--- src/rtl/score_pkg.sv ---
// Shared types and helpers for the score tracker: FSM state encoding,
// BCD digit type and a packed-BCD magnitude compare.
package score_pkg;

  typedef enum logic [1:0] {
    IDLE   = 2'd0,
    ACCUM  = 2'd1,
    COMMIT = 2'd2,
    OVER   = 2'd3
  } score_state_t;

  typedef logic [3:0] bcd_digit_t;

  localparam bcd_digit_t BCD_MAX_DIGIT = 4'd9;
  localparam int BCD_CMP_W = 32;

  // Valid packed BCD orders the same way as its raw binary value.
  function automatic logic bcd_gt(input logic [BCD_CMP_W-1:0] a,
                                  input logic [BCD_CMP_W-1:0] b);
    return a > b;
  endfunction

endpackage

--- src/rtl/bcd_incrementer.sv ---
// Combinational +1 on a packed-BCD word with ripple carry through every
// digit; overflow flags an all-9s input (sum then wraps to zero).
module bcd_incrementer
  import score_pkg::*;
#(
  parameter int DIGITS = 6
) (
  input  logic [4*DIGITS-1:0] value,
  output logic [4*DIGITS-1:0] sum,
  output logic                overflow
);

  logic       carry;
  bcd_digit_t digit;

  always_comb begin
    sum   = '0;
    carry = 1'b1;
    digit = '0;
    for (int i = 0; i < DIGITS; i++) begin
      digit = value[4*i +: 4];
      if (carry) begin
        if (digit == BCD_MAX_DIGIT) begin
          sum[4*i +: 4] = 4'd0;
        end else begin
          sum[4*i +: 4] = digit + 4'd1;
          carry         = 1'b0;
        end
      end else begin
        sum[4*i +: 4] = digit;
      end
    end
    overflow = carry;
  end

endmodule

--- src/rtl/score_tracker.sv ---
// Per-frame scroll-to-score accumulator with high-score tracking and HEX
// display select. High-score logic is built only when SCORE_HIGH_EN is defined.
//
// state  | meaning
// IDLE   | waiting for a frame tick, a held frame, or game over
// ACCUM  | one BCD increment per cycle until count drains
// COMMIT | single cycle: compare score against high score
// OVER   | score frozen until game_over drops, then cleared
module score_tracker
  import score_pkg::*;
#(
  parameter int DIGITS      = 6,
  parameter int SCALE_SHIFT = 2
) (
  input  logic                Clk,
  input  logic                Reset,
  input  logic                frame_clk,
  input  logic                refresh_en,
  input  logic [7:0]          displacement,
  input  logic                game_over,
  input  logic                show_high,
  output logic [4*DIGITS-1:0] score_bcd,
  output logic [4*DIGITS-1:0] high_bcd,
  output logic [4*DIGITS-1:0] disp_bcd,
  output logic                busy,
  output logic                saturated,
  output logic                new_high
);

  localparam int W     = 4 * DIGITS;
  localparam int CNT_W = 9 - SCALE_SHIFT;

  score_state_t           state;
  logic [2:0]             fsync;
  logic                   frame_tick;
  logic [W-1:0]           score_inc;
  logic                   inc_ovf;
  logic [SCALE_SHIFT-1:0] frac;
  logic [CNT_W-1:0]       count;
  logic                   pending;
  logic                   hold_en;
  logic [7:0]             hold_disp;
  logic                   go_prev;
  logic                   go_rise;
  logic                   over_req;
  logic [7:0]             src_disp;
  logic [8:0]             total;
  logic [CNT_W-1:0]       new_count;

  // frame_clk is asynchronous: two sync flops plus one history flop
  always_ff @(posedge Clk) begin
    if (Reset) fsync <= '0;
    else       fsync <= {fsync[1:0], frame_clk};
  end

  assign frame_tick = fsync[1] & ~fsync[2];
  assign go_rise    = game_over & ~go_prev;
  assign src_disp   = pending ? hold_disp : displacement;
  assign total      = 9'(src_disp) + 9'(frac);
  assign new_count  = total[8:SCALE_SHIFT];

  bcd_incrementer #(.DIGITS(DIGITS)) u_inc (
    .value    (score_bcd),
    .sum      (score_inc),
    .overflow (inc_ovf)
  );

  always_ff @(posedge Clk) begin
    if (Reset) begin
      state     <= IDLE;
      score_bcd <= '0;
      frac      <= '0;
      count     <= '0;
      pending   <= 1'b0;
      hold_en   <= 1'b0;
      hold_disp <= '0;
      go_prev   <= 1'b0;
      over_req  <= 1'b0;
      busy      <= 1'b0;
      saturated <= 1'b0;
`ifdef SCORE_HIGH_EN
      high_bcd  <= '0;
      new_high  <= 1'b0;
`endif
    end else begin
      go_prev <= game_over;
`ifdef SCORE_HIGH_EN
      new_high <= 1'b0;
`endif
      if (go_rise) over_req <= 1'b1;

      case (state)
        IDLE: begin
          if (pending || (!(over_req || go_rise) && frame_tick && refresh_en)) begin
            // A held frame is drained before any pending game-over commit
            pending <= 1'b0;
            if (!pending || hold_en) begin
              frac  <= total[SCALE_SHIFT-1:0];
              count <= new_count;
              if (new_count != '0) begin
                state <= ACCUM;
                busy  <= 1'b1;
              end
            end
          end else if (over_req || go_rise) begin
            over_req <= 1'b0;
            state    <= COMMIT;
          end
        end

        ACCUM: begin
          if (frame_tick && !pending) begin
            pending   <= 1'b1;
            hold_en   <= refresh_en;
            hold_disp <= displacement;
          end
          if (inc_ovf) saturated <= 1'b1;
          else         score_bcd <= score_inc;
          count <= count - CNT_W'(1);
          if (count == CNT_W'(1)) begin
            state <= IDLE;
            busy  <= 1'b0;
          end
        end

        COMMIT: begin
`ifdef SCORE_HIGH_EN
          if (bcd_gt(BCD_CMP_W'(score_bcd), BCD_CMP_W'(high_bcd))) begin
            high_bcd <= score_bcd;
            new_high <= 1'b1;
          end
`endif
          state <= OVER;
        end

        OVER: begin
          if (!game_over) begin
            score_bcd <= '0;
            frac      <= '0;
            pending   <= 1'b0;
            saturated <= 1'b0;
            over_req  <= 1'b0;
            state     <= IDLE;
          end
        end

        default: state <= IDLE;
      endcase
    end
  end

`ifdef SCORE_HIGH_EN
  always_ff @(posedge Clk) begin
    if (Reset) disp_bcd <= '0;
    else       disp_bcd <= show_high ? high_bcd : score_bcd;
  end
`else
  logic unused_show_high;
  assign unused_show_high = show_high;
  assign high_bcd         = '0;
  assign new_high         = 1'b0;

  always_ff @(posedge Clk) begin
    if (Reset) disp_bcd <= '0;
    else       disp_bcd <= score_bcd;
  end
`endif

endmodule

--- config.mk ---
export PLATFORM = asap7
export DESIGN_NAME = score_tracker
export DESIGN_NICKNAME = d
export VERILOG_FILES = /design/src/rtl/score_pkg.sv /design/src/rtl/bcd_incrementer.sv /design/src/rtl/score_tracker.sv
export SDC_FILE = /design/constraint.sdc
export NUM_CORES = 1
export LEC_CHECK = 0
export ABC_AREA = 1
export BUFFER_PORTS_ARGS = -buffer_cell BUFx4_ASAP7_75t_R
export CAP_MARGIN = 15
export CORE_ASPECT_RATIO = 1.4
export CORE_MARGIN = 1
export CORE_UTILIZATION = 45
export CORNER = TC
export CTS_CLUSTER_DIAMETER = 40
export DETAILED_ROUTE_END_ITERATION = 8
export PLACE_DENSITY = 0.7
export SYNTH_ARGS = -nofsm -noshare
export SYNTH_HDL_FRONTEND = slang
export SYNTH_SLANG_ARGS = --single-unit
--- constraint.sdc ---
# times in ps, capacitances in fF
create_clock -name Clk -period 405 [get_ports Clk]
set_input_delay 20.25 -clock Clk [delete_from_list [all_inputs] [get_ports Clk]]
set_output_delay 20.25 -clock Clk [all_outputs]
set_load 2 [all_outputs]
--- asap7_excerpts/config.mk ---
# Excerpt of asap7/config.mk
# The design's config.mk overrides what is set with ?=.
export DONT_USE_CELLS          = *x1p*_ASAP7* *xp*_ASAP7*
export DONT_USE_CELLS          += SDF* ICG*
export IO_PLACER_H             ?= M4
export IO_PLACER_V             ?= M5
export MIN_ROUTING_LAYER       ?= M2
export MIN_CLK_ROUTING_LAYER   ?= M4
export MAX_ROUTING_LAYER       ?= M7
--- asap7_excerpts/tech.lef ---
# Excerpt of asap7/lef/asap7_tech_1x_201209.lef
LAYER M2
  TYPE ROUTING ;
  DIRECTION HORIZONTAL ;
  WIDTH 0.018 ;
  PITCH 0.045 0.036 ;
END M2
LAYER M3
  TYPE ROUTING ;
  DIRECTION VERTICAL ;
  PITCH 0.036 ;
  WIDTH 0.018 ;
END M3
LAYER M4
  TYPE ROUTING ;
  DIRECTION HORIZONTAL ;
  PITCH 0.048 ;
  WIDTH 0.024 ;
END M4
LAYER M5
  TYPE ROUTING ;
  DIRECTION VERTICAL ;
  PITCH 0.048 ;
  WIDTH 0.024 ;
END M5
LAYER M6
  TYPE ROUTING ;
  DIRECTION HORIZONTAL ;
  PITCH 0.064 ;
  WIDTH 0.032 ;
END M6
LAYER M7
  TYPE ROUTING ;
  DIRECTION VERTICAL ;
  PITCH 0.064 ;
  WIDTH 0.032 ;
  TYPE ROUTING ;
  DIRECTION VERTICAL ;
END M7
# Excerpt of asap7/lef/asap7sc7p5t_28_R_1x_220121a.lef
SITE asap7sc7p5t
  CLASS CORE ;
  SIZE 0.054 BY 0.270 ;
END asap7sc7p5t
--- asap7_excerpts/setRC.tcl ---
# Excerpt of asap7/setRC.tcl
# Resistance in kohm and capacitance in fF, per um of wire. Final timing uses extracted values instead.
set_layer_rc -layer M2 -resistance 4.62311E-02 -capacitance 1.84542E-01
set_layer_rc -layer M3 -resistance 3.63251E-02 -capacitance 1.53955E-01
set_layer_rc -layer M4 -resistance 2.03083E-02 -capacitance 1.89434E-01
set_layer_rc -layer M5 -resistance 1.93005E-02 -capacitance 1.71593E-01
set_layer_rc -layer M6 -resistance 1.18619E-02 -capacitance 1.76146E-01
set_layer_rc -layer M7 -resistance 1.25311E-02 -capacitance 1.47030E-01
set_wire_rc -signal -resistance 3.23151E-02 -capacitance 1.73323E-01
set_wire_rc -clock -resistance 5.13971E-02 -capacitance 1.44549E-01
--- asap7_excerpts/cells.lib ---
/* Parts of the Liberty data used for synthesis and timing (excerpt, values as in the source). It
   holds, for a selection of cell families, the type with the most total area after synthesis (run
   1). Some cells of the worst setup path after synthesis (run 1) are included. Some of that path's
   arcs have their delay table, in full. Where several tables fit an arc's edges, the slowest sets
   its delay; tables that set no delay on this path are left out. The other tables are samples, cut
   to their first index points. All files have the units and conditions of the first. Everything
   else is left out. */
/* asap7/lib/NLDM/asap7sc7p5t_AO_RVT_TT_nldm_211120.lib.gz */
library (asap7sc7p5t_AO_RVT_TT_nldm_211120) {
  delay_model : table_lookup;
  capacitive_load_unit (1,ff);
  leakage_power_unit : "1pW";
  time_unit : "1ps";
  voltage_unit : "1V";
  nom_temperature : 25;
  nom_voltage : 0.7;
  operating_conditions (PVT_0P7V_25C) {
    process : 1;
    temperature : 25;
    voltage : 0.7;
  }
  cell (AOI21x1_ASAP7_75t_R) {
    area : 0.11664;
    leakage_power () {
      value : 126.959;
    }
    pin (Y) {
      direction : output;
      function : "(!A1 * !B) + (!A2 * !B)";
      max_capacitance : 23.04;
    }
    pin (A1) {
      direction : input;
      capacitance : 1.11252;
    }
    pin (A2) {
      direction : input;
      capacitance : 0.963289;
    }
    pin (B) {
      direction : input;
      capacitance : 1.13437;
    }
  }
}
/* asap7/lib/NLDM/asap7sc7p5t_INVBUF_RVT_TT_nldm_220122.lib.gz */
library (asap7sc7p5t_INVBUF_RVT_TT_nldm_211120) {
  lu_table_template (delay_template_7x7_x1) {
    variable_1 : input_net_transition;
    variable_2 : total_output_net_capacitance;
  }
  cell (BUFx4f_ASAP7_75t_R) {
    area : 0.11664;
    pin (Y) {
      direction : output;
      function : "A";
      max_capacitance : 184.32;
      timing () {
        related_pin : "A";
        timing_sense : positive_unate;
        timing_type : combinational;
        cell_fall (delay_template_7x7_x1) {
          index_1 ("5, 10, 20, 40, 80, 160, 320");
          index_2 ("2.88, 5.76, 11.52, 23.04, 46.08, 92.16, 184.32");
          values ( \
            "17.5583, 20.5875, 25.786, 35.4786, 54.4053, 92.0389, 167.31", \
            "19.3682, 22.2991, 27.5197, 37.2111, 56.1482, 93.8248, 169.025", \
            "22.941, 25.9408, 31.1485, 40.7929, 59.7147, 97.3682, 172.606", \
            "29.1482, 32.2832, 37.5894, 47.3104, 66.2207, 103.872, 179.093", \
            "37.6572, 41.0096, 46.4767, 56.3074, 75.2479, 112.885, 188.077", \
            "49.3272, 53.0293, 58.8719, 68.9032, 87.8997, 125.603, 200.791", \
            "65.1714, 69.4228, 75.8664, 86.4103, 105.288, 142.726, 217.684" \
          );
        }
      }
    }
    pin (A) {
      direction : input;
      capacitance : 1.00419;
    }
  }
  cell (INVx1_ASAP7_75t_R) {
    area : 0.04374;
    pin (Y) {
      direction : output;
      function : "!A";
      max_capacitance : 46.08;
      timing () {
        related_pin : "A";
        timing_sense : negative_unate;
        timing_type : combinational;
        cell_fall (delay_template_7x7_x1) {
          index_1 ("5, 10, 20, 40, 80, 160, 320");
          index_2 ("0.72, 1.44, 2.88, 5.76, 11.52, 23.04, 46.08");
          values ( \
            "6.00518, 8.39622, 13.0781, 22.4237, 41.1426, 78.379, 153.031", \
            "7.71302, 10.1596, 14.8368, 24.1492, 42.761, 80.0613, 154.617", \
            "10.1061, 13.3743, 18.4017, 27.697, 46.399, 83.5346, 158.105", \
            "13.269, 17.8226, 24.5832, 35.049, 53.655, 90.7296, 165.181", \
            "17.3575, 23.7179, 33.1966, 47.1425, 68.0362, 105.158, 179.514", \
            "22.5185, 31.2389, 44.3655, 63.7283, 92.1292, 134.491, 208.906", \
            "28.6074, 40.4989, 58.5851, 85.3283, 124.678, 182.428, 267.697" \
          );
        }
      }
    }
    pin (A) {
      direction : input;
      capacitance : 0.619928;
    }
  }
}
/* asap7/lib/NLDM/asap7sc7p5t_OA_RVT_TT_nldm_211120.lib.gz */
library (asap7sc7p5t_OA_RVT_TT_nldm_211120) {
  cell (OAI21x1_ASAP7_75t_R) {
    area : 0.11664;
    leakage_power () {
      value : 140.085;
    }
    pin (Y) {
      direction : output;
      function : "(!A1 * !A2) + (!B)";
      max_capacitance : 46.08;
    }
    pin (A1) {
      direction : input;
      capacitance : 1.1124;
    }
    pin (A2) {
      direction : input;
      capacitance : 0.952497;
    }
    pin (B) {
      direction : input;
      capacitance : 1.25069;
    }
  }
}
/* asap7/lib/NLDM/asap7sc7p5t_SEQ_RVT_TT_nldm_220123.lib */
library (asap7sc7p5t_SEQ_RVT_TT_nldm_220123) {
  power_lut_template (passive_power_template_7x1) {
    variable_1 : input_transition_time;
  }
  cell (DFFHQNx1_ASAP7_75t_R) {
    area : 0.2916;
    leakage_power () {
      value : 229.737;
    }
    pin (QN) {
      direction : output;
      function : "IQN";
      max_capacitance : 46.08;
    }
    pin (CLK) {
      direction : input;
      capacitance : 0.474736;
      internal_power () {
        when : "(!D * !QN)";
        fall_power (passive_power_template_7x1) {
          index_1 ("5, 10");
          values ( \
            "0.573837, 0.570405" \
          );
        }
      }
    }
    pin (D) {
      direction : input;
      capacitance : 0.558822;
    }
    ff (IQN,IQNN) {
      clocked_on : "CLK";
      next_state : "!D";
    }
  }
}
/* asap7/lib/NLDM/asap7sc7p5t_SIMPLE_RVT_TT_nldm_211120.lib.gz */
library (asap7sc7p5t_SIMPLE_RVT_TT_nldm_211120) {
  lu_table_template (delay_template_7x7_x1) {
    variable_1 : input_net_transition;
    variable_2 : total_output_net_capacitance;
  }
  cell (FAx1_ASAP7_75t_R) {
    area : 0.20412;
    pin (CON) {
      direction : output;
      function : "(!A * !B) + (!A * !CI) + (!B * !CI)";
      max_capacitance : 46.08;
      timing () {
        related_pin : "B";
        timing_sense : negative_unate;
        timing_type : combinational;
        when : "(!A * CI)";
        cell_rise (delay_template_7x7_x1) {
          index_1 ("5, 10, 20, 40, 80, 160, 320");
          index_2 ("0.72, 1.44, 2.88, 5.76, 11.52, 23.04, 46.08");
          values ( \
            "20.7294, 26.5292, 37.8687, 60.2859, 104.902, 193.974, 371.953", \
            "22.0323, 27.8644, 39.2851, 61.7625, 106.419, 195.523, 373.518", \
            "25.1712, 31.0582, 42.4856, 65.0766, 109.92, 198.8, 376.758", \
            "31.3969, 37.3889, 48.8179, 71.462, 115.987, 204.983, 383.017", \
            "40.8673, 48.7859, 62.1696, 84.9943, 129.449, 218.753, 396.811", \
            "53.9354, 64.2032, 82.0379, 110.416, 156.685, 245.6, 424.186", \
            "71.8345, 85.1595, 108.977, 146.849, 206.758, 299.772, 477.498" \
          );
        }
      }
    }
    pin (SN) {
      direction : output;
      function : "(A * B * !CI) + (A * !B * CI) + (!A * B * CI) + (!A * !B * !CI)";
      max_capacitance : 46.08;
    }
    pin (A) {
      direction : input;
      capacitance : 1.82696;
    }
    pin (B) {
      direction : input;
      capacitance : 1.99671;
    }
    pin (CI) {
      direction : input;
      capacitance : 1.49446;
    }
  }
  cell (NAND3x1_ASAP7_75t_R) {
    area : 0.16038;
    leakage_power () {
      value : 116.986;
    }
    pin (Y) {
      direction : output;
      function : "(!A) + (!B) + (!C)";
      max_capacitance : 46.08;
    }
    pin (A) {
      direction : input;
      capacitance : 1.29358;
    }
    pin (B) {
      direction : input;
      capacitance : 1.26033;
    }
    pin (C) {
      direction : input;
      capacitance : 1.208;
    }
  }
  cell (NOR2x1_ASAP7_75t_R) {
    area : 0.08748;
    leakage_power () {
      value : 82.0628;
    }
    pin (Y) {
      direction : output;
      function : "(!A * !B)";
      max_capacitance : 46.08;
    }
    pin (A) {
      direction : input;
      capacitance : 1.00136;
    }
    pin (B) {
      direction : input;
      capacitance : 1.01718;
    }
  }
}
Word level (Yosys, flattened, before mapping)
Cells that the tools add are included.

operators by class
  add/sub/neg operators = 8
  equal/unequal tests = 26
  mux-type cells = 55
  bitwise operators = 4
  reduce and logical (&&, ||, !) cells = 27

operators with widths
  operator                                                                  count
  24-bit 2-to-1 mux                                                         2
  24-bit case mux with 2 select lines                                       1
  4-bit 2-to-1 mux                                                          11
  4-bit AND reduction                                                       7
  4-bit by 1-bit adder with 4-bit output (second input constant)            6
  4-bit == test (second input constant)                                     6
  1-bit 2-to-1 mux                                                          23
  2-bit 2-to-1 mux                                                          8
  2-bit inequality test (second input constant)                             8
  7-bit 2-to-1 mux                                                          2
  7-bit case mux with 2 select lines                                        1
  2-bit by 1-bit inequality test with 1-bit output (second input constant)  5
  5-bit AND reduction                                                       2
  8-bit by 2-bit adder with 9-bit output                                    1
  3-bit inequality test (second input constant)                             3
  3-bit AND reduction                                                       3
  8-bit 2-to-1 mux                                                          1
  2-bit case mux with 4 select lines                                        1
  7-bit by 1-bit == test with 1-bit output (second input constant)          1
  7-bit nonzero test                                                        1
  7-bit by 1-bit subtractor with 7-bit output (second input constant)       1
  1-bit case mux with 2 select lines                                        3
  2-bit nonzero test                                                        3
  2-bit == test (second input constant)                                     2
  other kinds (11)                                                          18

word-level totals
  bits in registers = 76
  input bits = 14
  output and inout bits = 75
  logic and storage cells = 138

Longest topological paths before layout
Gate-level depths: netlist (run 1).

  depth in word-level cells = 9
  depth in mapped cells = 16
  gate-level depth less buffers = 14

Cells and area by module
A second synthesis (run 1) with hierarchy kept.

unflattened totals
  cells, all modules = 527
  area, all modules = 63.190 µm²

modules (own cells, without submodules)
  module           times used  cells an instance  area each (µm²)  sequential area each (µm²)
  score_tracker    1           416                51.730           22.162
  bcd_incrementer  1           111                11.460           0.000

Worst setup path after synthesis (run 1)
OpenSTA, ideal clock, no wires.

  path type = reg-to-reg
  start = register pending
  end = register busy
  setup time = 21.5 ps
  data arrival time = 393.4 ps
  required time = 383.5 ps
  setup slack = -9.9 ps
  stages on the path, launching flop included = 17
  buffers on the path = 3
  clock period less this slack = 414.9 ps
  path through = DFFHQNx1 -> BUFx3 -> BUFx4f -> BUFx6f -> NOR2x1 -> AO21x1 -> NOR2x1 -> FAx1 -> INVx1 -> OAI21x1 -> NOR2x1 -> NOR2x1 -> NOR2x1 -> NAND2x1 -> OAI21x1 -> OR2x2 -> AOI21x1

between the ends
  word-level cells in the longest chain between the ends = 5
  elaborated cells on any way between the ends = 10
  classes of those cells = add/sub (1); eq/ne (3); mux (1); reduce/logical (5)

ends and longest elaborated chain
  element                                 line                  text
  from (decl)                             score_tracker.sv:40   logic pending;
  from (signal assigned)                  score_tracker.sv:74   pending <= 1'b0;
  from (signal assigned)                  score_tracker.sv:96   pending <= 1'b0;
  from (signal assigned)                  score_tracker.sv:113  pending <= 1'b1;
  8-bit 2-to-1 mux                        score_tracker.sv:58   assign src_disp = pending ? hold_disp : displacement;
  8-bit by 2-bit adder with 9-bit output  score_tracker.sv:59   assign total = 9'(src_disp) + 9'(frac);
  7-bit nonzero test                      score_tracker.sv:100  if (new_count != '0) begin
  2-bit inequality test (no line)         --
  5-bit AND reduction (no line) *         --
  to (signal assigned)                    score_tracker.sv:79   busy <= 1'b0;
  to (signal assigned)                    score_tracker.sv:102  busy <= 1'b1;
  to (signal assigned)                    score_tracker.sv:122  busy <= 1'b0;
  to (decl)                               score_tracker.sv:25   output logic busy,

Mark *: on every way between the ends. The rest lies on a longest branch, timed or not.
A chain may end at the register's enable or synchronous reset.

Worst setup path after layout (run 1)
Ends and elaborated chain as after synthesis.

Use of the excerpt's cells after synthesis (run 1)
instances and area
  cell                           count  area of all instances (µm²)
  DFFHQNx1                       76     22.162
  NOR2x1                         62     5.424
  AOI21x1                        38     4.432
  NAND3x1                        25     4.010
  OAI21x1                        31     3.616
  INVx1                          78     3.412
  FAx1                           1      0.204
  BUFx4f                         1      0.117
  types not in the excerpt (29)  236    22.293
  all cells                      548    65.668

Slew, load and delay along the worst setup path after synthesis (run 1)
OpenSTA, ideal clock, no wires.

start of the path
  path type = reg-to-reg
  launch clock arrival = 0.0 ps

arc by arc
  cell      arc        edges         input slew (ps)  output load (fF)  cell delay (ps)  output arrival (ps)
  DFFHQNx1  CLK to QN  rise to fall  0.0              0.63              43.0             43.0
  BUFx3     A to Y     fall to fall  18.0             5.60              27.0             70.0
  BUFx4f    A to Y     fall to fall  17.2             10.41             29.1             99.2
  BUFx6f    A to Y     fall to fall  22.0             7.80              25.4             124.6
  NOR2x1    A to Y     fall to rise  13.7             0.56              11.3             135.9
  AO21x1    B to Y     rise to rise  11.7             1.56              19.6             155.5
  NOR2x1    B to Y     rise to fall  18.0             2.59              18.2             173.7
  FAx1      B to CON   fall to rise  26.7             3.01              45.6             219.3
  INVx1     A to Y     rise to fall  71.7             1.25              20.9             240.2
  OAI21x1   B to Y     fall to rise  23.8             2.67              16.4             256.6
  NOR2x1    B to Y     rise to fall  31.2             4.60              29.3             285.9
  NOR2x1    A to Y     fall to rise  36.9             1.48              20.2             306.1
  NOR2x1    A to Y     rise to fall  21.4             0.95              14.9             321.0
  NAND2x1   A to Y     fall to rise  14.8             2.27              20.2             341.2
  OAI21x1   A2 to Y    rise to fall  27.4             1.47              14.9             356.1
  OR2x2     B to Y     fall to fall  20.6             0.96              26.4             382.4
  AOI21x1   A2 to Y    fall to rise  9.8              0.56              10.9             393.4

at the end point
  data arrival time = 393.4 ps
  required time = 383.5 ps
  setup slack = -9.9 ps

==> flow_metrics.tcl, run 1 <==
set metrics [dict create \
    switchingPower_uw 302.7 \
    critical_path.cell_chain "NOR2x1 -> AO21x1 -> NOR2x1 -> FAx1 -> INVx1 -> OAI21x1 -> NOR2x2 -> NOR2x1 -> NOR2x1 -> NAND2x1 -> OAI21x1 -> OR2x2 -> AOI21x1" \
    routed_wirelength_um 1170 \
    clock-root-buffer "BUFx4" \
    finalSetupTns_ps 0 \
    cp_common_cell "NOR2x1" \
    final.min_clock_period_ps 374.1 \
    postSynthCellCount 548 \
    switching_share_of_total_power_pct 40.67 \
    global_route_wire_length_before_repair_um 1962 \
    post_synth.cell_area_avg_um2 0.1198 \
    die_width_um 12.21 \
    critical_path.startpoint "pending$_SDFFE_PP0P_" \
    drt-vias-per-instance 5.984 \
    route.detailed.wl_per_inst_um 1.579 \
    tritoncts "done" \
    worst_min_delay_path_startpoint "game_over" \
    n_antenna_cell 0 \
    worst_ep_required_time_ps 455 \
    ir_worst_vdd_uv 2959 \
    mappedNetlistArea_um2 65.67 \
    category_of_the_most_critical_setup_path "reg -> reg" \
    cp_top_family "simple AND/OR/NAND/NOR gates" \
    rsz_0062_raised_after_global_routing "no" \
    synth.yosys.warnings 1 \
    slowest_delay_ps 74 \
    period_share_pct 92.37 \
    design.die.area_um2 198.9 \
    max-slew-margin-rel_pct 65.85 \
    timing.final.setup_violations 0 \
    drc_errors 0 \
    r2r_start "pending$_SDFFE_PP0P_" \
    leakagePower_nw 71.83 \
    postCtsSetupBuffers 0 \
    synth-seq-cells 76 \
    worstSetupStartpointType "register" \
    dieHeight_um 16.29 \
    nets 647 \
    tritoncts.num_buffers 9 \
    grt_max_degree 42 \
    cts_repair_resize_count 0 \
    power-per-cell-area_nw_per_um2 9744 \
    skew_ps 4.990 \
    critical_path_peak_fanout 6 \
    floorplan.initialDensity_pct 46.07 \
    clk_latency_ps 65 \
    timing.hold.worst.class "in -> reg" \
    area_growth_syn_to_layout_pct 16.32 \
    worst_setup_hold_path_clk_slew_ps 27 \
    floorplan.core_area_um2 142.5 \
    routabilityCongestion 0.5237 \
    htreeDepth 3 \
    final_layout_size_suffix_gt1_share_pct 31.87 \
    fin_worst_hold_slack_ps 6.063 \
    achievable-frequency_mhz 2673 \
    worstSetupEndpointType "register" \
    cell_internal_pwr_uw 441.5 \
    critPathSlowestCell "DFFHQNx1" \
    clkPwrFrac_pct 18.4 \
    io_pins 89 \
    grt_util_all_layers_pct 7.419 \
    seqPwrFrac_pct 39.0 \
    place_worst_setup_slack_ps 33.04 \
    cts.sinks 76 \
    drtIter0Drc 83 \
    numPortBuffers 62 \
    outcome "finished clean" \
    post-route-worst-setup-slack_ps 30.90 \
    critPathBufInv 1 \
    hold_viol_final 0 \
    floorplan.rows 52 \
    detailedPlacementHpwl_um 902.4 \
    combinational_power_share_pct 42.5 \
    cts-root-to-sink-buffers 2 \
    synth.distinct_cells 37 \
    max_slew.worst_pin.slew_ps 109.3 \
    synth_seq_area_share_pct 33.75 \
    routed-via-count 4434 \
    gr-total-overflow 0 \
    first_global_vias 4439 \
    dr.pass1.iters 4 \
    routed_antenna_nets 0 \
    max_capacitance_violation_count 0 \
    fin_util_pct 53.59 \
    drv_slew 0 \
    timing.critical_path.arrival_ps 424 \
]
==> layout make-up <==
type	instances	area, um^2
fill	768	66.15
multi-input combinational	334	35.40
timing repair buffer	93	8.777
tap	104	3.033
clock inverter	7	0.6269
inverter	93	4.374
sequential	76	22.16
clock buffer	9	0.9185
tie	25	1.094
==> state kept, by name, summed over array words and instances, names as in the netlist <==
name / flops
fsync: 3
busy: 1
score_bcd: 24
over_req: 1
go_prev: 1
saturated: 1
count: 7
pending: 1
disp_bcd: 24
hold_disp: 8
hold_en: 1
frac: 2
state: 2
==> metrics by stage <==
stage	instances	power [mW]	area, um^2
CTS	738	0.7461	76.17
global placement	703	0.6092	73.24
global route	741	0.7710	76.38
finish	741	0.7443	76.38
detailed placement	703	0.6133	73.24
floorplan	572	0.5776	66.78
==> cell families after synthesis <==
kind of cell,synth area share [%]
compound gates,20.54
xor+xnor,2.931
fa+ha+maj,0.3108
buf+inv,12.37
flops,33.75
other cells,0.06661
simple gates,30.04
==> per-layer routing <==
layer	wire length (um)	GRT usage, %	vias to the layer above
M7	0	0	-
M6	0	0	0
M5	52	2.688	0
M4	78	2.109	60
M3	633	17.08	198
M2	405	13.82	2319
M1	-	-	1857
==> power by group through the flow <==
| stage | logic [mW] | clock network, mW | registers (mW) |
|---|---|---|---|
| 6_report | 0.317 | 0.137 | 0.291 |
| 5_1_grt | 0.332 | 0.146 | 0.293 |
| 4_1_cts | 0.317 | 0.139 | 0.291 |
| 3_5_place_dp | 0.313 | 0 | 0.301 |
| 3_3_place_gp | 0.309 | 0 | 0.300 |
| 2_1_floorplan | 0.280 | 0 | 0.297 |
==> synth_stat cells, drive strengths merged <==
library cell | number | area (um^2)
INV | 93 | 4.374
DFFHQN | 76 | 22.16
NOR2 | 64 | 5.715
BUF | 44 | 3.747
NAND2 | 43 | 3.937
AOI21 | 38 | 4.432
OA21 | 32 | 3.266
OAI21 | 31 | 3.616
NAND3 | 25 | 4.010
AND2 | 23 | 2.012
AND3 | 17 | 1.487
AO21 | 17 | 1.487
OR3 | 13 | 1.137
XOR2 | 10 | 1.604
AND4 | 6 | 0.6415
OR4 | 5 | 0.5395
OAI22 | 2 | 0.2916
XNOR2 | 2 | 0.3208
AO22 | 1 | 0.1312
AOI22 | 1 | 0.1458
FA | 1 | 0.2041
NOR3 | 1 | 0.1604
OA211 | 1 | 0.1166
OR2 | 1 | 0.08748
TIELO | 1 | 0.04374
==> final timing paths <==
check,endpoint,slack (ps),cells past startpoint
min reg2reg,fsync[1]$_SDFF_PP0_,50,1
max reg2reg,busy$_SDFFE_PP0P_,31,13
min,go_prev$_SDFF_PP0_,6,4
max,busy$_SDFFE_PP0P_,31,13
==> worst reg2reg max path, delay by kind of cell (launching register included) <==
family,cells,stage delay (ps)
compound gates,4,68
fa+ha+maj,1,47
buf+inv,1,22
flops,1,74
simple gates,7,149
==> timing repair <==
item / in CTS / in global routing
endpoints found under the hold margin: 26 / 3
hold buffers: 19 / 3
endpoints found under the setup margin: 0 / 0
==> cell usage in the layout, fill, tap and decap left out, drive strengths merged <==
cell,Yosys,routed
FA,1,1
AND2,23,23
AO21,17,17
BUF,44,102
AND3,17,17
NAND2,43,43
OAI21,31,31
OA211,1,1
AOI21,38,38
NOR3,1,1
DFFHQN,76,76
OAI22,2,2
OR4,5,5
AO22,1,1
INV,93,100
OR3,13,13
AOI22,1,1
NOR2,64,64
OA21,32,32
XNOR2,2,2
AND4,6,6
XOR2,10,10
NAND3,25,25
OR2,1,1
TIELO,1,25
Note: power is estimated with default switching activity, not from simulation.
==> run 2, diff against run 1 <==
Settings changed: PLACE_DENSITY 0.7 to default, PLACE_DENSITY_LB_ADDON from default to 0.1.
Clock period 405 ps to 420 ps, I/O delays scaled along.
==> flow_metrics.tcl, run 2 (same netlist as run 1, synthesis figures left out) <==
set metrics [dict create \
    clk_latency_ps 64 \
    dr.pass1.iters 3 \
    floorplan.initialDensity_pct 46.07 \
    gr-total-overflow 0 \
    placed_cell_area_um2 73.15 \
    period_share_pct 92.05 \
    routed-via-count 4451 \
    hold_viol_final 0 \
    max_slew.worst_pin.slew_ps 169.7 \
    area_growth_syn_to_layout_pct 16.50 \
    category_of_the_most_critical_setup_path "reg -> reg" \
    max-slew-margin-rel_pct 46.98 \
    drv_slew 0 \
    postCtsSetupBuffers 0 \
    finalSetupTns_ps 0 \
    timing.critical_path.arrival_ps 434 \
    final_cell_mix "INVx1, DFFHQNx1, BUFx4" \
    grt_util_all_layers_pct 7.416 \
    htreeDepth 3 \
    worst_ep_required_time_ps 467 \
    io_pins 89 \
    drtIter0Drc 131 \
    design.die.area_um2 198.9 \
    detailroute.wirelength.m4_um 59 \
    ir_worst_vdd_uv 3271 \
    route.detailed.wl_per_inst_um 1.605 \
    worst_setup_hold_path_clk_slew_ps 25 \
    routed_antenna_nets 0 \
    post-route-cell-area_um2 76.50 \
    outcome "finished clean" \
    rsz_0062_raised_after_global_routing "no" \
    final.fill_count 841 \
    power-per-cell-area_nw_per_um2 9716 \
    final.min_clock_period_ps 386.6 \
    numPortBuffers 62 \
    cts.sinks 76 \
    skew_ps 5.046 \
    global_route_wire_length_before_repair_um 1964 \
    layout.cells.most_common "INVx1" \
    first_global_vias 4465 \
    achievable-frequency_mhz 2587 \
    drc_errors 0 \
    critical_path_peak_fanout 6 \
    leakagePower_nw 72.43 \
    worstSetupEndpointType "register" \
    nets 643 \
    max_capacitance_violation_count 0 \
    grt_max_degree 41 \
    tritoncts.num_buffers 9 \
    final_layout_size_suffix_gt1_share_pct 31.28 \
    tritoncts "done" \
    drt-vias-per-instance 6.039 \
    floorplan.core_area_um2 142.5 \
    m3WireLength_um 637 \
    routabilityCongestion 0.5297 \
    fin_worst_hold_slack_ps 3.295 \
    die_width_um 12.21 \
    timing.final.setup_violations 0 \
    top_regs "disp_bcd (24), score_bcd (24), hold_disp (8)" \
    top_layer "M5" \
    worstSetupStartpointType "register" \
    detail_route.wirelength.m2_um 435 \
    n_antenna_cell 0 \
    dieHeight_um 16.29 \
    timing.hold.worst.class "in -> reg" \
    cts-root-to-sink-buffers 2 \
    detailedPlacementHpwl_um 914.9 \
    floorplan.rows 52 \
    routed_wirelength_um 1183 \
    clock-root-buffer "BUFx4" \
]
## run 2: worst paths after layout
path                   startpoint                         to  slack, ps  cells past startpoint
max          pending$_SDFFE_PP0P_      state[0]$_SDFFE_PP0P_         33                     13
min               displacement[0]  hold_disp[0]$_SDFFE_PP0P_          3                      3
max reg2reg  pending$_SDFFE_PP0P_      state[0]$_SDFFE_PP0P_         33                     13
min reg2reg   fsync[0]$_SDFF_PP0_        fsync[1]$_SDFF_PP0_         49                      1
## run 2: per-stage QoR
stage                     std cells  setup WS (ps)  utilization (%)  power [mW]
final                           737          33.41            53.67      0.7433
after global routing            737          14.73            53.67      0.7704
after CTS                       731          33.07            53.37      0.7472
after detailed placement        702          41.07            51.32      0.5910
after global placement          702          46.25            51.32      0.5889
after floorplan                 572          5.145                -      0.5567
## run 2: critical path: stages (launching register included)
cell	delay [ps]
DFFHQNx1	74
NOR2x1	20
AO21x1	28
NOR2x1	21
FAx1	38
INVx1	22
OAI21x1	21
NOR2x1	32
NAND2x1	21
OAI21x1	21
NOR2x1	17
NAND3x1	23
NAND3x1	15
AOI21x1	14
## run 2: per-layer routing
layer | up-vias | GRT usage, %
M4 | 62 | 2.089
M7 | - | 0
M6 | 0 | 0
M5 | 0 | 2.544
M1 | 1848 | -
M2 | 2384 | 14.23
M3 | 157 | 16.84
## run 2: repair_timing
action	4_1_cts	5_1_grt
hold endpoints to repair	25	6
hold buffers	13	6
gates resized for setup	0	0
## run 2: final cells by class
class	count	area (um^2)	area share, %
repair buffers	89	8.529	11.15
clock inverters	4	0.3353	0.4383
flip-flops and latches	76	22.16	28.97
multi-input cells	334	35.34	46.20
inverters	93	4.374	5.718
clock buffers	12	1.633	2.135
well taps	104	3.033	3.964
tie cells	25	1.094	1.429
## run 2: power breakdown
part	internal (mW)	total, mW	leakage [nW]	switching, mW
Sequential	0.255	0.280	16.7	0.0251
Clock	0.0790	0.160	2.55	0.0810
Combinational	0.122	0.303	53.1	0.181
Total	0.456	0.743	72.4	0.287
==> run 3, diff against run 2 <==
Settings changed: CAP_MARGIN 15 to 20, CORE_ASPECT_RATIO 1.4 to default.
==> flow_metrics.tcl, run 3 (same netlist as run 1, synthesis figures left out) <==
set metrics [dict create \
    max_slew.worst_pin.slew_ps 127.4 \
    worstSetupEndpointType "register" \
    n_antenna_cell 0 \
    ir_worst_vdd_uv 2593 \
    detailedPlacementHpwl_um 877.5 \
    max-slew-margin-rel_pct 60.18 \
    floorplan.rows 44 \
    cts_repair_resize_count 0 \
    htreeDepth 3 \
    drt-vias-per-instance 6.138 \
    layout.cells.most_common "INVx1" \
    category_of_the_most_critical_setup_path "reg -> reg" \
    timing.final.setup_violations 0 \
    worst_ep_required_time_ps 468 \
    timing.hold.worst.class "in -> reg" \
    routed-via-count 4389 \
    period_share_pct 90.59 \
    floorplan.core_area_um2 143.1 \
    routed_antenna_nets 0 \
    worst_setup_hold_path_clk_slew_ps 23 \
    area_growth_syn_to_layout_pct 14.30 \
    dr.pass1.iters 2 \
    post-route-cell-area_um2 75.06 \
    route.detailed.wl_per_inst_um 1.604 \
    critical_path_peak_fanout 17 \
    cts-root-to-sink-buffers 2 \
    nets 639 \
    routabilityCongestion 0.5221 \
    rsz_0062_raised_after_global_routing "no" \
    achievable-frequency_mhz 2628 \
    tritoncts.num_buffers 9 \
    leakagePower_nw 71.01 \
    die_width_um 14.08 \
    clock-root-buffer "BUFx4" \
    drtIter0Drc 60 \
    first_global_vias 4307 \
    final.min_clock_period_ps 380.5 \
    routed_wirelength_um 1147 \
    max_capacitance_violation_count 0 \
    hold_viol_final 0 \
    drv_slew 0 \
    io_pins 89 \
    power-per-cell-area_nw_per_um2 9377 \
    numPortBuffers 62 \
    clk_latency_ps 63 \
    top_regs "disp_bcd (24), score_bcd (24), hold_disp (8)" \
    multi_input_area_um2 35.34 \
    dieHeight_um 14.08 \
    final_cell_mix "INVx1, DFFHQNx1, BUFx4" \
    skew_ps 4.066 \
    timing.critical_path.arrival_ps 428 \
    power.total_uw 703.8 \
    global_route_wire_length_before_repair_um 1915 \
    fin_util_pct 52.47 \
    sequential_standard_cell_area_um2 22.16 \
    floorplan.initialDensity_pct 45.90 \
    postCtsSetupBuffers 0 \
    tritoncts "done" \
    grt_util_all_layers_pct 7.448 \
    design.die.area_um2 198.2 \
    final.fill_count 760 \
    cts.sinks 76 \
    grt_max_degree 38 \
    gr-total-overflow 0 \
    worstSetupStartpointType "register" \
    final_layout_size_suffix_gt1_share_pct 30.62 \
    drc_errors 0 \
    outcome "finished clean" \
    placed_cell_area_um2 72.71 \
    finalSetupTns_ps 0 \
]
==> run 3: changes by cell type in the layout (fill, tap and decap cells not counted), sizes merged <==
cell / previous run / this run
BUF: 101 / 97
INV: 97 / 95
==> run 3: critical path: stages (launching register included) <==
cell	delay [ps]
DFFHQNx1	73
BUFx3	48
AO21x1	35
FAx1	28
INVx1	18
OAI21x1	16
NOR2x1	32
NOR2x1	23
NOR2x1	16
NAND2x1	21
OAI21x1	16
OR2x2	27
AOI21x1	12
==> run 3: final cells by class <==
type / instances / area share, %
flip-flops and latches: 76 / 29.53
clock buffers: 12 / 1.573
repair buffers: 85 / 10.92
inverters: 93 / 5.828
tie cells: 25 / 1.457
clock inverters: 2 / 0.1943
multi-input cells: 334 / 47.09
well taps: 88 / 3.419
==> run 3: path summary, 6_finish.rpt <==
path / endpoint / cells after the start / slack, ps / start
min: hold_disp[0]$_SDFFE_PP0P_ / 3 / 5 / displacement[0]
min reg2reg: fsync[1]$_SDFF_PP0_ / 1 / 49 / fsync[0]$_SDFF_PP0_
max: busy$_SDFFE_PP0P_ / 12 / 40 / pending$_SDFFE_PP0P_
max reg2reg: busy$_SDFFE_PP0P_ / 12 / 40 / pending$_SDFFE_PP0P_
==> run 3: metrics by stage <==
step	instances	hold slack (ps)	worst slack [ps]
floorplan	572	28.04	5.145
global placement	687	48.87	42.55
detailed placement	687	49.68	40.57
CTS	713	1.861	35.86
global route	715	0.3478	21.25
finish	715	4.846	39.53
==> run 3: per-layer routing <==
| layer | GRT usage (%) | vias up | share of wire, % | wire (um) |
|---|---|---|---|---|
| M5 | 3.041 | 0 | 4.6 | 53 |
| M2 | 16.14 | 2325 | 40 | 454 |
| M4 | 2.206 | 63 | 6.6 | 76 |
| M7 | 0 | - | 0 | 0 |
| M6 | 0 | 0 | 0 | 0 |
| M1 | - | 1838 | - | - |
| M3 | 14.94 | 163 | 49 | 563 |
==> run 3: repair_timing <==
action	CTS	global route
hold endpoints to repair	12	2
endpoints found under the setup margin	0	0
hold buffers	12	2
==> run 3: power breakdown <==
part / internal (mW) / total [mW] / switching (mW)
Clock: 0.0495 / 0.122 / 0.0722
Combinational: 0.123 / 0.302 / 0.179
Sequential: 0.255 / 0.280 / 0.0250
Total: 0.427 / 0.704 / 0.276
